## config.mk

```make
export PLATFORM = ihp-sg13g2
export DESIGN_NAME = gray_seq_ctrl
export DESIGN_NICKNAME = d
export VERILOG_FILES = /design/src/rtl/gray_ctrl_pkg.sv /design/src/rtl/gray_core.sv /design/src/rtl/gray_seq_ctrl.sv
export SDC_FILE = /design/constraint.sdc
export NUM_CORES = 1
export LEC_CHECK = 0
export CORE_AREA = 20 20 83 86
export CTS_BUF_LIST = sg13g2_buf_4
export DETAILED_ROUTE_END_ITERATION = 16
export DIE_AREA = 0 0 103 106
export DONT_BUFFER_PORTS = 1
export HOLD_SLACK_MARGIN = 0.05
export PLACE_DENSITY = 0.71
export SETUP_SLACK_MARGIN = 0.4
export SYNTH_ARGS = -nofsm -noshare
export SYNTH_HDL_FRONTEND = slang
export SYNTH_HIERARCHICAL = 1
export SYNTH_SLANG_ARGS = --single-unit
```

## constraint.sdc

```tcl
create_clock -name clk -period 2.25 [get_ports clk]
set_clock_uncertainty 0.1 [all_clocks]
set_input_delay 0.3375 -clock clk [delete_from_list [all_inputs] [get_ports clk]]
set_output_delay 0.3375 -clock clk [all_outputs]
set_load 0.03 [all_outputs]
```

## src/rtl/gray_ctrl_pkg.sv

```systemverilog
// Shared definitions for the Gray-counter sequencer: FSM state encoding,
// direction constants and Gray/binary conversion helpers.
package gray_ctrl_pkg;

    // Helpers work on a fixed maximum width; callers size-cast in and out.
    localparam int GRAY_MAX_W = 32;

    typedef enum logic [1:0] {
        ST_IDLE  = 2'd0,
        ST_RUN   = 2'd1,
        ST_PAUSE = 2'd2,
        ST_DONE  = 2'd3
    } state_e;

    localparam logic DIR_UP   = 1'b0;
    localparam logic DIR_DOWN = 1'b1;

    function automatic logic [GRAY_MAX_W-1:0] bin2gray(input logic [GRAY_MAX_W-1:0] b);
        return b ^ (b >> 1);
    endfunction

    function automatic logic [GRAY_MAX_W-1:0] gray2bin(input logic [GRAY_MAX_W-1:0] g);
        logic [GRAY_MAX_W-1:0] b;
        b[GRAY_MAX_W-1] = g[GRAY_MAX_W-1];
        for (int i = GRAY_MAX_W - 2; i >= 0; i--) begin
            b[i] = b[i+1] ^ g[i];
        end
        return b;
    endfunction

endpackage

```

## src/rtl/gray_core.sv

```systemverilog
// WIDTH-bit reflected-Gray register: steps up/down by one code or clears to 0,
// and flags the wrap step with a registered one-cycle pulse.
module gray_core
    import gray_ctrl_pkg::*;
#(
    parameter int WIDTH = 4
) (
    input  logic             clk,
    input  logic             reset,
    input  logic             step_en,
    input  logic             dir,
    input  logic             clear,
    output logic [WIDTH-1:0] gray,
    output logic             wrap_pulse
);

    logic [WIDTH-1:0] gray_q, gray_d;
    logic [WIDTH-1:0] bin_cur, bin_nxt;
    logic             wrap_q, wrap_d;

    // NOTE: every signal assigned here gets a default first, so no latch is inferred.
    always_comb begin
        bin_cur = WIDTH'(gray2bin(GRAY_MAX_W'(gray_q)));
        // WIDTH-bit arithmetic gives the mod 2^WIDTH wrap for free.
        bin_nxt = (dir == DIR_DOWN) ? bin_cur - 1'b1 : bin_cur + 1'b1;
        gray_d  = gray_q;
        wrap_d  = 1'b0;
        if (clear) begin
            gray_d = '0;
        end else if (step_en) begin
            gray_d = WIDTH'(bin2gray(GRAY_MAX_W'(bin_nxt)));
            wrap_d = (dir == DIR_DOWN) ? (bin_cur == '0) : (bin_cur == '1);
        end
    end

    // NOTE: sequential state uses non-blocking assignments only.
    always_ff @(posedge clk) begin
        if (reset) begin
            gray_q <= '0;
            wrap_q <= 1'b0;
        end else begin
            gray_q <= gray_d;
            wrap_q <= wrap_d;
        end
    end

    assign gray       = gray_q;
    assign wrap_pulse = wrap_q;

endmodule

```

## src/rtl/gray_seq_ctrl.sv

```systemverilog
// Burst sequencer for a Gray counter: command handshake, RUN/PAUSE/DONE FSM and
// remaining-step counter. Define GRAY_STEP_CHECK_EN to build the single-bit-change checker.
module gray_seq_ctrl
    import gray_ctrl_pkg::*;
#(
    parameter int WIDTH = 4,
    parameter int CNT_W = 8
) (
    input  logic             clk,
    input  logic             reset,
    input  logic             cmd_valid,
    output logic             cmd_ready,
    input  logic [CNT_W-1:0] cmd_len,
    input  logic             cmd_dir,
    input  logic             cmd_clear,
    input  logic             pause,
    input  logic             abort,
    output logic [WIDTH-1:0] gray_out,
    output logic [CNT_W-1:0] remaining,
    output logic             busy,
    output logic             done,
    output logic             wrapped,
    output logic             step_err
);

    state_e           state_q, state_d;
    logic [CNT_W-1:0] remaining_q, remaining_d;
    logic             dir_q, dir_d;
    logic             step_en;
    logic             clear_en;

    always_ff @(posedge clk) begin
        if (reset) begin
            state_q     <= ST_IDLE;
            remaining_q <= '0;
            dir_q       <= DIR_UP;
        end else begin
            state_q     <= state_d;
            remaining_q <= remaining_d;
            dir_q       <= dir_d;
        end
    end

    always_comb begin
        state_d     = state_q;
        remaining_d = remaining_q;
        dir_d       = dir_q;
        case (state_q)
            ST_IDLE: begin
                if (cmd_valid) begin
                    dir_d       = cmd_dir;
                    remaining_d = cmd_len;
                    state_d     = (cmd_len == '0) ? ST_DONE : ST_RUN;
                end
            end
            ST_RUN: begin
                // abort beats pause beats step; abort keeps the unfinished count visible
                if (abort) begin
                    state_d = ST_DONE;
                end else if (pause) begin
                    state_d = ST_PAUSE;
                end else begin
                    remaining_d = remaining_q - 1'b1;
                    if (remaining_q == CNT_W'(1)) state_d = ST_DONE;
                end
            end
            ST_PAUSE: begin
                if (abort)       state_d = ST_DONE;
                else if (!pause) state_d = ST_RUN;
            end
            ST_DONE: state_d = ST_IDLE;
            default: state_d = ST_IDLE;
        endcase
    end

    always_comb begin
        cmd_ready = (state_q == ST_IDLE);
        busy      = (state_q == ST_RUN) || (state_q == ST_PAUSE);
        done      = (state_q == ST_DONE);
        step_en   = (state_q == ST_RUN) && !abort && !pause;
        clear_en  = cmd_ready && cmd_valid && cmd_clear;
    end

    gray_core #(
        .WIDTH(WIDTH)
    ) u_core (
        .clk       (clk),
        .reset     (reset),
        .step_en   (step_en),
        .dir       (dir_q),
        .clear     (clear_en),
        .gray      (gray_out),
        .wrap_pulse(wrapped)
    );

    assign remaining = remaining_q;

`ifdef GRAY_STEP_CHECK_EN
    logic [WIDTH-1:0] prev_q;
    logic [WIDTH-1:0] diff;
    logic             step_err_q;

    // A commanded clear is a legal jump, so the history restarts at 0 with it.
    always_comb diff = gray_out ^ prev_q;

    always_ff @(posedge clk) begin
        if (reset) begin
            prev_q     <= '0;
            step_err_q <= 1'b0;
        end else begin
            prev_q     <= clear_en ? '0 : gray_out;
            step_err_q <= step_err_q || ((diff & (diff - 1'b1)) != '0);
        end
    end

    assign step_err = step_err_q;
`else
    assign step_err = 1'b0;
`endif

endmodule

```

## ihp-sg13g2_excerpts/config.mk

```make
# From ihp-sg13g2/config.mk (excerpt)
# A value set with ?= is a default, which the design's own settings replace.
export DONT_USE_CELLS += \
sg13g2_lgcp_1 \
sg13g2_sighold \
sg13g2_slgcp_1 \
sg13g2_dfrbp_2
export MIN_ROUTING_LAYER    ?= Metal2
export MAX_ROUTING_LAYER    ?= Metal5
```

## ihp-sg13g2_excerpts/tech.lef

```lef
# From ihp-sg13g2/lef/sg13g2_tech.lef (excerpt)
LAYER Metal1
  TYPE ROUTING ;
  DIRECTION HORIZONTAL ;
  PITCH 0.42 ;
  WIDTH 0.16 ;
END Metal1
LAYER Metal2
  TYPE ROUTING ;
  DIRECTION VERTICAL ;
  PITCH 0.48 ;
  WIDTH 0.20 ;
END Metal2
LAYER Metal3
  TYPE ROUTING ;
  DIRECTION HORIZONTAL ;
  PITCH 0.42 ;
  WIDTH 0.20 ;
END Metal3
LAYER Metal4
  TYPE ROUTING ;
  DIRECTION VERTICAL ;
  PITCH 0.48 ;
  WIDTH 0.20 ;
END Metal4
LAYER Metal5
  TYPE ROUTING ;
  DIRECTION HORIZONTAL ;
  PITCH 0.42 ;
  WIDTH 0.20 ;
END Metal5
# From ihp-sg13g2/lef/sg13g2_stdcell.lef (excerpt)
SITE CoreSite
  CLASS CORE ;
  SIZE 0.48 BY 3.78 ;
END CoreSite
```

## ihp-sg13g2_excerpts/setRC.tcl

```tcl
# From ihp-sg13g2/setRC.tcl (excerpt)
# kohm/um and pF/um, for estimates until the routed wires are extracted.
set_layer_rc -layer Metal2 -resistance 2.53519E-03 -capacitance 1.69121E-04
set_layer_rc -layer Metal3 -resistance 1.54329E-03 -capacitance 1.82832E-04
set_layer_rc -layer Metal4 -resistance 6.31424E-04 -capacitance 1.66454E-04
set_layer_rc -layer Metal5 -resistance 6.84051E-04 -capacitance 8.57431E-05
set_wire_rc -signal -resistance 2.07259E-03 -capacitance 1.73072E-04
set_wire_rc -clock -resistance 2.48603E-03 -capacitance 1.44812E-04
```

## ihp-sg13g2_excerpts/cells.lib

```liberty
/* Excerpt of the cell library that the flow read, with its values unchanged. It holds, for a
   selection of cell families, the type with the most total area after synthesis of run 1. It also
   covers part of the worst setup path after synthesis of run 1. Some of that path's arcs have their
   delay table, with only the index points near the path's slews and loads. Where several tables fit
   an arc's edges, the slowest sets its delay; tables that set no delay on this path are left out.
   Everything else is left out. */
/* ihp-sg13g2/lib/sg13g2_stdcell_typ_1p20V_25C.lib */
library (sg13g2_stdcell_typ_1p20V_25C) {
  delay_model : table_lookup;
  capacitive_load_unit (1,pf);
  leakage_power_unit : "1pW";
  time_unit : "1ns";
  voltage_unit : "1V";
  nom_temperature : 25;
  nom_voltage : 1.2;
  operating_conditions (sg13g2_stdcell_typ_1p20V_25C) {
    process : 1;
    temperature : 25;
    voltage : 1.2;
  }
  lu_table_template (TIMING_DELAY_7x7ds1) {
    variable_1 : input_net_transition;
    variable_2 : total_output_net_capacitance;
  }
  cell (sg13g2_a21oi_1) {
    area : 9.072;
    cell_leakage_power : 114.477;
    pin (Y) {
      direction : "output";
      function : "!((A1*A2)+B1)";
    }
    pin (A1) {
      direction : "input";
      capacitance : 0.00301392;
    }
    pin (A2) {
      direction : "input";
      capacitance : 0.00304949;
    }
    pin (B1) {
      direction : "input";
      capacitance : 0.00287829;
    }
  }
  cell (sg13g2_buf_8) {
    area : 23.5872;
    pin (X) {
      direction : "output";
      function : "A";
      timing () {
        related_pin : "A";
        timing_sense : positive_unate;
        timing_type : combinational;
        cell_rise (TIMING_DELAY_7x7ds1) {
          index_1 ("0.0186, 0.0966");
          index_2 ("0.001, 0.1872, 0.312");
          values ( \
            "0.0558704, 0.128711, 0.172578", \
            "0.0936785, 0.167695, 0.211413" \
          );
        }
      }
    }
    pin (A) {
      direction : "input";
      capacitance : 0.00856578;
    }
  }
  cell (sg13g2_dfrbpq_1) {
    area : 48.9888;
    cell_leakage_power : 510.516;
    pin (Q) {
      direction : "output";
      function : "IQ";
      timing () {
        related_pin : "CLK";
        timing_sense : non_unate;
        timing_type : rising_edge;
        cell_rise (TIMING_DELAY_7x7ds1) {
          index_1 ("0.0186, 0.0966, 0.174");
          index_2 ("0.001, 0.0234");
          values ( \
            "0.156312, 0.221556", \
            "0.193883, 0.259702", \
            "0.219552, 0.28525" \
          );
        }
      }
    }
    pin (CLK) {
      direction : "input";
      capacitance : 0.00276968;
    }
    pin (D) {
      direction : "input";
      capacitance : 0.00141962;
    }
    pin (RESET_B) {
      direction : "input";
      capacitance : 0.00508666;
    }
    ff (IQ,IQN) {
      clear : "RESET_B'";
      clocked_on : "CLK";
      next_state : "D";
    }
  }
  cell (sg13g2_mux2_1) {
    area : 18.144;
    pin (X) {
      direction : "output";
      function : "(!S*A0)+(S*A1)";
      timing () {
        related_pin : "S";
        timing_sense : negative_unate;
        timing_type : combinational;
        when : "(A0 * !A1)";
        cell_fall (TIMING_DELAY_7x7ds1) {
          index_1 ("0.0186, 0.0966");
          index_2 ("0.001, 0.0234");
          values ( \
            "0.138607, 0.204684", \
            "0.171992, 0.237997" \
          );
        }
      }
    }
    pin (A0) {
      direction : "input";
      capacitance : 0.00278055;
    }
    pin (A1) {
      direction : "input";
      capacitance : 0.00288461;
    }
    pin (S) {
      direction : "input";
      capacitance : 0.00505031;
    }
  }
  cell (sg13g2_nand2b_1) {
    area : 9.072;
    pin (Y) {
      direction : "output";
      function : "!(!A_N*B)";
      timing () {
        related_pin : "B";
        timing_sense : negative_unate;
        timing_type : combinational;
        cell_fall (TIMING_DELAY_7x7ds1) {
          index_1 ("0.0186, 0.0966, 0.174");
          index_2 ("0.001, 0.0234");
          values ( \
            "0.0378554, 0.132506", \
            "0.0611691, 0.167966", \
            "0.0754259, 0.198831" \
          );
        }
      }
    }
    pin (A_N) {
      direction : "input";
      capacitance : 0.00224218;
    }
    pin (B) {
      direction : "input";
      capacitance : 0.00302537;
    }
  }
  cell (sg13g2_nor2_1) {
    area : 7.2576;
    cell_leakage_power : 82.9235;
    pin (Y) {
      direction : "output";
      function : "!(A+B)";
    }
    pin (A) {
      direction : "input";
      capacitance : 0.00304068;
    }
    pin (B) {
      direction : "input";
      capacitance : 0.00291906;
    }
  }
}
```

Word level (Yosys, flattened, before mapping)
Cells that the tools add are included.

cells by class
  $add $sub $neg = 3
  multipliers = 0
  divide/modulo/power cells = 0
  magnitude comparators = 0
  equal/unequal tests = 10
  shift operators = 0
  multiplexer cells = 14
  bitwise gates (word level) = 5
  reduce and logical (&&, ||, !) cells = 16

operators with widths
  kind                                                 number
  2-to-1 mux 8 bit                                     3
  one-hot mux 8 bit (2 select lines)                   1
  2-to-1 mux 2 bit                                     7
  equality test 8 x 1 -> 1 bit, second input constant  1
  zero test 8 bit                                      1
  one-hot mux 2 bit (4 select lines)                   1
  subtractor 8 x 1 -> 8 bit, second input constant     1
  != test 2 bit, second input constant                 3
  adder 4 x 1 -> 4 bit, second input constant          1
  equality test 2 bit, second input constant           2
  equality test 4 bit, second input constant           1
  logical AND 1 bit                                    4
  zero test 4 bit                                      1
  2-to-1 mux 4 bit                                     1
  != test 4 bit, second input constant                 1
  AND reduction 4 bit                                  1
  subtractor 4 x 1 -> 4 bit, second input constant     1
  XOR 4 x 3 -> 4 bit                                   1
  != test 3 bit, second input constant                 1
  AND reduction 3 bit                                  1
  OR reduction 3 bit                                   1
  XOR 1 bit                                            3
  equality test 2 x 1 -> 1 bit, second input constant  1
  zero test 1 bit                                      2
  7 further kinds                                      7

word-level totals
  register bits after elaboration = 16
  latch bits = 0
  bits in writable memories = 0
  ROM bits = 0
  input port bits = 15
  logic and storage cells = 53
  memories kept = 0

Depth between registers and ports, before layout
Gate-level depths: netlist of run 1.

  word-level depth = 6
  mapped depth = 7

Modules after synthesis
Netlist of run 1, hierarchy kept.

by module, submodules not included
  module         instances  cells each  area an instance (um2)  sequential area each (um2)
  gray_seq_ctrl  1          100         1,407.9                 538.9
  gray_core      1          31          491.7                   244.9

Worst setup path after synthesis of run 1
No wires, ideal clock.

  path kind = reg2reg
  start = reg state_q[0]
  end = reg u_core.gray_q[3] (netlist: u_core/gray[3])
  setup time = 0.122 ns
  data arrival time = 1.048 ns
  data required time = 2.028 ns
  setup slack = 0.980 ns
  cell stages (with the launch flop) = 8
  path buffers = 1
  cells stage by stage = dfrbpq_1 > buf_8 > nor2b_2 > and2_1 > nor2b_1 > nand2b_1 > nor2_1 > mux2_1

on the way
  elaborated cells on any way between the ends = 7
  classes of those cells = 1 x eq/ne; 6 x reduce/logical

RTL lines
  item                            line                 source
  from (decl)                     gray_seq_ctrl.sv:26  state_e state_q, state_d;
  from (signal assigned)          gray_seq_ctrl.sv:38  state_q <= state_d;
  equality test 2 x 1 -> 1 bit    gray_seq_ctrl.sv:80  step_en = (state_q == ST_RUN) && !abort && !pause;
  logical AND 1 bit (2 in a row)  gray_seq_ctrl.sv:80
  named net step_en               gray_seq_ctrl.sv:29  logic step_en;
  to (signal assigned)            gray_core.sv:42      gray_q <= gray_d;
  to (decl)                       gray_core.sv:17      logic [WIDTH-1:0] gray_q, gray_d;

The timed path passes the listed nets, and every way through them passes these cells.
A chain may end at the register's enable or synchronous reset.

Worst setup path in the final report of run 1
Same ends and word-level chain as after synthesis.

Cells and area after synthesis of run 1, for the excerpt's cell types
instances and area
  library cell      number  total area (um2)
  dfrbpq_1          16      783.8
  a21oi_1           19      172.4
  nor2_1            17      123.4
  mux2_1            5       90.7
  nand2b_1          6       54.4
  buf_8             1       23.6
  other types (26)  67      651.3
  total             131     1,899.6

Slew, load and delay along the worst setup path after synthesis of run 1
No wires, ideal clock.

start of the path
  path kind = reg2reg
  launch clock arrival = 0.0000 ns

arc by arc
  library cell  timing arc  transitions  input transition (ns)  fanout  load capacitance (pF)  cell delay (ns)  arrival at the output (ns)
  dfrbpq_1      CLK->Q      rise->rise   0.0000                 1       0.0087                 0.1698           0.1698
  buf_8         A->X        rise->rise   0.0467                 9       0.0292                 0.0806           0.2504
  nor2b_2       B_N->Y      rise->rise   0.0292                 8       0.0295                 0.1681           0.4184
  and2_1        A->X        rise->rise   0.1395                 6       0.0175                 0.1618           0.5802
  nor2b_1       B_N->Y      rise->rise   0.0843                 3       0.0093                 0.1491           0.7293
  nand2b_1      B->Y        rise->fall   0.1112                 2       0.0056                 0.0864           0.8157
  nor2_1        B->Y        fall->rise   0.0557                 1       0.0051                 0.0716           0.8874
  mux2_1        S->X        rise->fall   0.0676                 1       0.0014                 0.1608           1.0482

at the end point
  data arrival time = 1.0482 ns
  data required time = 2.0281 ns
  setup slack = 0.9799 ns

==> flow_summary.ini, run 1 <==
[status]
status = finished, final reports clean

[placed_design]
hpwl_um = 2917
io_buffers = 0
dpl_worst_slack_ns = 0.7609
dpl_cell_area_sq_mm = 0.001945
globalplace.congestion = 0.5375

[synth]
synth.top_cell.area_share = 0.4126
synth.avg_cell_area_sq_um = 14.50
yosys_warnings = 4
synthesis.area_sq_mm = 0.001900
synth.ff_latch_count = 16
synth.largest_area_cell = dfrbpq_1
synth.area.top_cells = dfrbpq_1, a21oi_1, nor2_1, mux2_1, o21ai_1
yosysSeqAreaShare = 0.4126
synthCells = 131
synth.distinct_cells = 32

[job]
drv_cap = 0

[drt]
drtIter0Drc = 58
drc = 0
routedWlPerCell_um = 24.37
via_per_inst = 6.068
postRouteAntennaNets = 0
vias = 892
wl_um = 3582
drt_pre_antenna_iters = 4

[global_routing]
grt_max_degree = 13
gr-total-overflow = 0
grt_first_pass_wirelength_um = 5752
grt_pass1_vias = 870
antenna_found_initial = 0
track_usage = 0.04961

[worst_setup_path]
cp-start-kind = flip-flop
critPathKind = reg2reg
required_ns = 2.22
cp-end-kind = flip-flop
path_max_fanout = 8
crit_arrival_ns = 1.47

[clocking]
clockBufferDepth = 2
cts-root-buf = buf_4
clk-insertion-delay-late_ns = 0.18
cts_num_sinks = 16
tritoncts = built
postCtsSetupBuffers = 0
cts_hold_buf = 0
cts_made_buffers = 5
cts_resized = 0
clk_pin_slew_ns = 0.04
htreeDepth = 2

[finish]
fin_util = 0.5346
final.fill_count = 236
syn_to_final_growth_pct = 6.208
final_nets = 164
fin_area_sq_mm = 0.002018
insertedDiodeCount = 0
final_layout_size_suffix_gt1_frac = 0.05442

[floorplanning]
die_y_um = 106
io_pins = 32
initial_utilization = 0.5034
taps = 0
rows = 16
die_area_sq_mm = 0.01092
die_x_um = 103
core_area_sq_mm = 0.003774

[timing]
setup_viol = 0
rsz0062_at_grt = false
relSlewSlack = 0.8499
worst_pin_slew_ns = 0.3764
drv_fanout = 0
slew_violations = 0
post-route-period-util = 0.6698
final-hold-violation-count = 0
post-route-min-period_ns = 1.507
setup_tns_ns = 0
timing.final.ws_setup_ns = 0.7430
max_freq_ghz = 0.6636

[power_and_ir_drop]
leakage_uw = 0.1125
ir_worst_vdd_v = 0.002430
p_per_area_mw_per_mm2 = 356.4
power_uw = 719.1

[worst_hold_path]
hold_path.class = in2reg
==> worst max-delay path: stages (launching register included) <==
cell      delay [ns]
dfrbpq_1        0.20
buf_1           0.15
nor2b_2         0.25
and2_1          0.19
nor2b_1         0.16
nand2b_1        0.10
nor2_1          0.08
mux2_1          0.17
==> metal layers <==
metal / routed length [um] / GRT usage / vias to the layer above / part of all wire
Metal1: - / - / 472 / -
Metal2: 1869 / 0.1218 / 400 / 0.52
Metal3: 1638 / 0.08229 / 18 / 0.46
Metal4: 64 / 0 / 2 / 0.018
Metal5: 11 / 0 / - / 0.0031
==> path summary, 6_finish.rpt <==
path / startpoint / end / slack [ns] / cells past startpoint
max reg2reg: state_q[0] / u_core/gray[3] / 0.74 / 7
min reg2reg: dir_q / dir_q / 0.21 / 2
min: reset / remaining[1] / 0.11 / 1
max: state_q[0] / u_core/gray[3] / 0.74 / 7
==> sequential cells by signal (all words and copies together), names as in the netlist <==
name	flops
remaining	8
dir_q	1
state_q	2
u_core/wrap_pulse	1
u_core/gray	4
==> power by group <==
group / switching (uW) / internal (uW) / total [uW]
clock: 63.3 / 81.2 / 145
sequential: 32.1 / 414 / 446
combinational: 79.0 / 49.8 / 129
==> cell type report <==
class	count	area, sq um	share of cell area
clock buffers	5	72.58	0.03597
repair buffers	4	29.03	0.01439
flip-flops and latches	16	783.8	0.3885
multi-input cells	100	981.6	0.4865
inverters	5	27.22	0.01349
tie cells	17	123.4	0.06115
==> synth_stat cells <==
library cell   instances
or2_1                  2
or3_1                  1
nor3_1                 3
buf_4                  1
nor2b_1                3
nor2_2                 1
a21oi_1               19
nor2b_2                1
a22oi_1                3
buf_2                  2
buf_1                  2
xor2_1                 2
tielo                  1
and3_1                 1
or4_1                  2
dlygate4sd2_1          1
nor2_1                17
dfrbpq_1              16
nor3_2                 1
a221oi_1               1
nand3b_1               1
inv_1                  5
xnor2_1                3
nand3_1                2
o21ai_1                9
and2_1                 4
nand2_1               10
nor4_1                 3
buf_8                  1
mux2_1                 5
tiehi                  2
nand2b_1               6
==> cell usage in the layout, fill, tap and decap left out <==
cell       n
nor2b_2    1
or2_1      2
nor3_2     1
or3_1      1
and3_1     1
nand2_1   10
nand3_1    2
nor3_1     3
tiehi     16
xor2_1     2
nor2_2     1
a22oi_1    3
dfrbpq_1  16
a221oi_1   1
buf_1      4
nor2b_1    3
o21ai_1    9
xnor2_1    3
mux2_1     5
tielo      1
nand3b_1   1
nand2b_1   6
a21oi_1   19
and2_1     4
nor2_1    17
buf_4      5
inv_1      5
or4_1      2
nor4_1     3
==> cell families after synthesis <==
family	share of synthesized area
compound gates	0.1585
mux	0.04776
simple gates	0.2722
flops	0.4126
xor+xnor	0.03821
buf+inv	0.05922
other cells	0.01146
==> through the flow <==
stage	std cells	hold slack, ns
after floorplan	145	0.1857
after global placement	142	0.1935
after detailed placement	142	0.2083
after CTS	147	0.1083
after global routing	147	0.09782
final	147	0.1075
Power figures use the tool's default switching activity.
==> run 2: changes to the inputs <==
==> constraint.sdc (replaced) <==
create_clock -name clk -period 1.6 [get_ports clk]
set_clock_uncertainty 0.1 [all_clocks]
set_input_delay 0.24 -clock clk [delete_from_list [all_inputs] [get_ports clk]]
set_output_delay 0.24 -clock clk [all_outputs]
set_load 0.03 [all_outputs]
==> flow_summary.ini, run 2 (synthesized netlist as in run 1, its figures left out) <==
[floorplanning]
die_area_sq_mm = 0.01092
rows = 16
io_pins = 32
initial_utilization = 0.5034
die_x_um = 103
core_area_sq_mm = 0.003774
taps = 0
die_y_um = 106

[drt]
postRouteAntennaNets = 0
wl_um = 3867
routedWlPerCell_um = 24.63
drc = 0
via_per_inst = 6.038
drt_pre_antenna_iters = 4
vias = 948
drtIter0Drc = 65

[worst_setup_path]
cp-start-kind = flip-flop
crit_arrival_ns = 1.12
r2r_slack_ns = 0.44
cp_slowest_cell = or4_1
worstPathCellList = or4_1 -> nor3_2 -> a21oi_1 -> o21ai_1 -> a21oi_1
cp-end-kind = flip-flop
path_max_fanout = 6
required_ns = 1.57
rr_startpoint = remaining[1]
path_buf_inv = 0
r2r_cells = 5
rr_endpoint = remaining[7]
crit_top_cell = a21oi_1
max_stage_delay_ns = 0.27
critPathKind = reg2reg
crit_family = simple AND/OR/NAND/NOR gates

[status]
status = finished, final reports clean

[timing]
rsz0062_at_grt = true
final-hold-violation-count = 0
max_freq_ghz = 0.8650
post-route-min-period_ns = 1.156
slew_violations = 0
relSlewSlack = 0.8822
post-route-period-util = 0.7226
setup_tns_ns = 0
worst_pin_slew_ns = 0.2955
drv_fanout = 0
setup_viol = 0

[worst_hold_path]
min-delay-start = reset
hold_path.class = in2reg
hold-path-cell-count = 1
worstHoldEndpoint = remaining[4]

[clocking]
cts_num_sinks = 16
clk-insertion-delay-late_ns = 0.19
htreeDepth = 2
cts_made_buffers = 5
tritoncts = built
clk_pin_slew_ns = 0.04
cts-root-buf = buf_4
clockBufferDepth = 2

[global_routing]
antenna_found_initial = 0
grt_first_pass_wirelength_um = 5911
grt_pass1_vias = 930
gr-total-overflow = 0
track_usage = 0.05086
grt_max_degree = 13

[finish]
fin_area_sq_mm = 0.002119
finalNonFillerCells = 157
largest_register_ff_count = 8
syn_to_final_growth_pct = 11.56
layout_commonest_cell = a21oi_1
layout_common_cells = a21oi_1, nor2_1, tiehi
fin_util = 0.5615
final_layout_size_suffix_gt1_frac = 0.1210
final_nets = 174
insertedDiodeCount = 0

[placed_design]
io_buffers = 0
hpwl_um = 3043
placed_cells_incl_taps = 144
dpl_cell_area_sq_mm = 0.001969
globalplace.congestion = 0.5376

[power_and_ir_drop]
ir_worst_vdd_v = 0.002957
p_per_area_mw_per_mm2 = 490.6
leakage_uw = 0.1102
power_uw = 1040

[job]
drv_cap = 0
run 2: cell count changes in the layout (fill, tap and decap cells not counted):
cell	previous run	this run
nor2b_1	3	2
nor2b_2	1	2
nor2_2	1	2
dfrbpq_2	0	6
buf_1	4	13
buf_2	0	1
and2_1	4	3
nor3_2	1	2
nor3_1	3	2
dfrbpq_1	16	10
nor2_1	17	16
and2_2	0	1
run 2: worst max path at each step:
stage | from | end | slack, ns | cells after the start
after global routing | remaining[1] | remaining[6] | 0.38 | 5
after detailed placement | state_q[1] | remaining[6] | 0.33 | 7
after CTS | remaining[3] | remaining[7] | 0.40 | 5
after global placement | state_q[1] | remaining[6] | 0.37 | 7
after floorplan | state_q[0] | u_core/gray[3] | 0.37 | 7
final | remaining[1] | remaining[7] | 0.44 | 5
run 2: metrics by stage:
stage	setup WS, ns	hold slack [ns]
5_1_grt	0.3791	-0.004692
2_1_floorplan	0.3657	0.1857
3_3_place_gp	0.3694	0.1930
6_report	0.4439	0.004194
4_1_cts	0.4043	0.001879
3_5_place_dp	0.3305	0.2009
run 2: area by class of cell:
class / count / area, sq um
Sequential cell: 16 / 794.7
Tie cell: 17 / 123.4
Timing Repair Buffer: 14 / 103.4
Fill cell: 218 / 1655
Inverter: 5 / 27.22
Clock buffer: 5 / 72.58
Multi-Input combinational cell: 100 / 997.9
run 2: power breakdown:
part           internal (uW)  switching, uW
registers                586           44.7
clock network            114           92.8
logic                   81.4            120
total                    782            258
run 2: worst reg2reg max path: stages (launching register included):
cell and delay, ns:
dfrbpq_2 0.25, or4_1 0.27, nor3_2 0.14, a21oi_1 0.11, o21ai_1 0.10, a21oi_1 0.07
run 2: metal layers:
layer,track usage,routed length [um],vias up
Metal5,0,0,-
Metal4,0,42,0
Metal3,0.08558,1795,9
Metal2,0.1232,2029,444
Metal1,-,-,495
run 2: repair_timing:
item	4_1_cts	5_1_grt
endpoints found under the hold margin	10	10
pin swaps	0	2
resized for setup	4	4
endpoints found under the setup margin	5	5
setup buffers	1	7
==> run 3: changes to the inputs <==
--- a/config.mk
+++ b/config.mk
@@ -11,7 +11,7 @@
 export DIE_AREA = 0 0 103 106
 export DONT_BUFFER_PORTS = 1
 export HOLD_SLACK_MARGIN = 0.05
-export PLACE_DENSITY = 0.71
+export PLACE_DENSITY = 0.74
 export SETUP_SLACK_MARGIN = 0.4
 export SYNTH_ARGS = -nofsm -noshare
 export SYNTH_HDL_FRONTEND = slang
==> constraint.sdc (replaced) <==
create_clock -name clk -period 1 [get_ports clk]
set_clock_uncertainty 0.1 [all_clocks]
set_input_delay 0.15 -clock clk [delete_from_list [all_inputs] [get_ports clk]]
set_output_delay 0.15 -clock clk [all_outputs]
set_load 0.03 [all_outputs]
==> flow_summary.ini, run 3 (synthesized netlist as in run 1, its figures left out) <==
[worst_setup_path]
required_ns = 0.97
crit_family = simple AND/OR/NAND/NOR gates
crit_arrival_ns = 1.08
crit_top_cell = nor2b_2
cp-end-kind = flip-flop
startpoint = state_q[0]
cp_slowest_cell = dfrbpq_2
path_max_fanout = 2
critPathKind = reg2reg
cp-start-kind = flip-flop
max_stage_delay_ns = 0.20
path_buf_inv = 0
rr_startpoint = state_q[0]
worstPathCellList = nor2b_2 -> and2_2 -> nor2b_2 -> nand2b_1 -> nor2_2 -> mux2_1

[timing]
max_freq_ghz = 0.8937
relSlewSlack = 0.9150
slew_violations = 0
setup_viol = 12
drv_fanout = 0
final-hold-violation-count = 10
post-route-min-period_ns = 1.119
timing.final.ws_setup_ns = -0.1189
rsz0062_at_grt = true
whs_ns = -0.08761
post-route-period-util = 1.119
worst_pin_slew_ns = 0.2131

[floorplanning]
core_area_sq_mm = 0.003774
rows = 16
die_area_sq_mm = 0.01092
die_y_um = 106
initial_utilization = 0.5034
die_x_um = 103
taps = 0
io_pins = 32

[placed_design]
hpwl_um = 3327
io_buffers = 0
globalplace.congestion = 0.5405
dpl_worst_slack_ns = -0.06225

[finish]
final_layout_size_suffix_gt1_frac = 0.4485
largest_register_ff_count = 8
syn_to_final_growth_pct = 56.06
layout_commonest_cell = buf_8
final.fill_count = 143
fin_util = 0.7856
insertedDiodeCount = 0
final_nets = 208
layout_common_cells = buf_8, dfrbpq_2, tiehi

[power_and_ir_drop]
p_per_area_mw_per_mm2 = 670.9
ir_worst_vdd_v = 0.004005
power_uw = 1989
leakage_uw = 0.08421

[drt]
drt_pre_antenna_iters = 4
routedWlPerCell_um = 26.62
postRouteAntennaNets = 0
vias = 1162
drtIter0Drc = 132
drc = 0
wl_um = 5164
via_per_inst = 5.990

[clocking]
clockBufferDepth = 2
cts-root-buf = buf_4
clk_pin_slew_ns = 0.04
tritoncts = built
cts_num_sinks = 16
clk-insertion-delay-late_ns = 0.18
htreeDepth = 2
cts_made_buffers = 5

[status]
status = complete, but fails checks
failed_checks = hold timing, setup timing

[global_routing]
grt_pass1_vias = 1144
gr-total-overflow = 0
grt_first_pass_wirelength_um = 7272
grt_max_degree = 13
antenna_found_initial = 0
track_usage = 0.06281

[worst_hold_path]
min-delay-start = reset
hold_path.class = in2reg

[job]
drv_cap = 0
run 3: metrics by stage:
step                setup TNS, ns  instances  cell area (sq um)
floorplan                 -0.6013        145               2067
global placement          -0.3308        169               2215
detailed placement        -0.4202        169               2215
CTS                       -0.3251        189               2794
global route               -1.325        194               2965
finish                    -0.7299        194               2965
run 3: layout make-up:
class	count	area, sq um	area share
multi-input cells	100	1116	0.3764
flip-flops and latches	16	812.9	0.2742
repair buffers	48	796.5	0.2687
tie cells	17	123.4	0.04162
clock buffers	5	72.58	0.02448
inverters	5	27.22	0.009180
clock inverters	3	16.33	0.005508
run 3: path summary, 6_finish.rpt:
kind | to | slack [ns] | depth (start not counted)
worst max-delay path | u_core/gray[3] | -0.12 | 6
worst min register to register | u_core/wrap_pulse | 0.28 | 2
worst max register to register | u_core/gray[3] | -0.12 | 6
worst min-delay path | remaining[4] | -0.09 | 1
run 3: per-layer routing:
metal	track usage	wire length, um
Metal2	0.1660	2605
Metal3	0.09414	2232
Metal4	0.002299	325
Metal5	0	0
run 3: report_power, final:
part / switching [uW] / internal (uW) / total (uW)
clock network: 164 / 192 / 357
registers: 29.7 / 943 / 973
logic: 320 / 340 / 659
total: 514 / 1480 / 1990
run 3: what timing repair did:
item	4_1_cts	5_1_grt
endpoints found under the setup margin	32	32
resized for setup	77	18
pin swaps	24	15
endpoints found under the hold margin	12	11
setup buffers	12	5
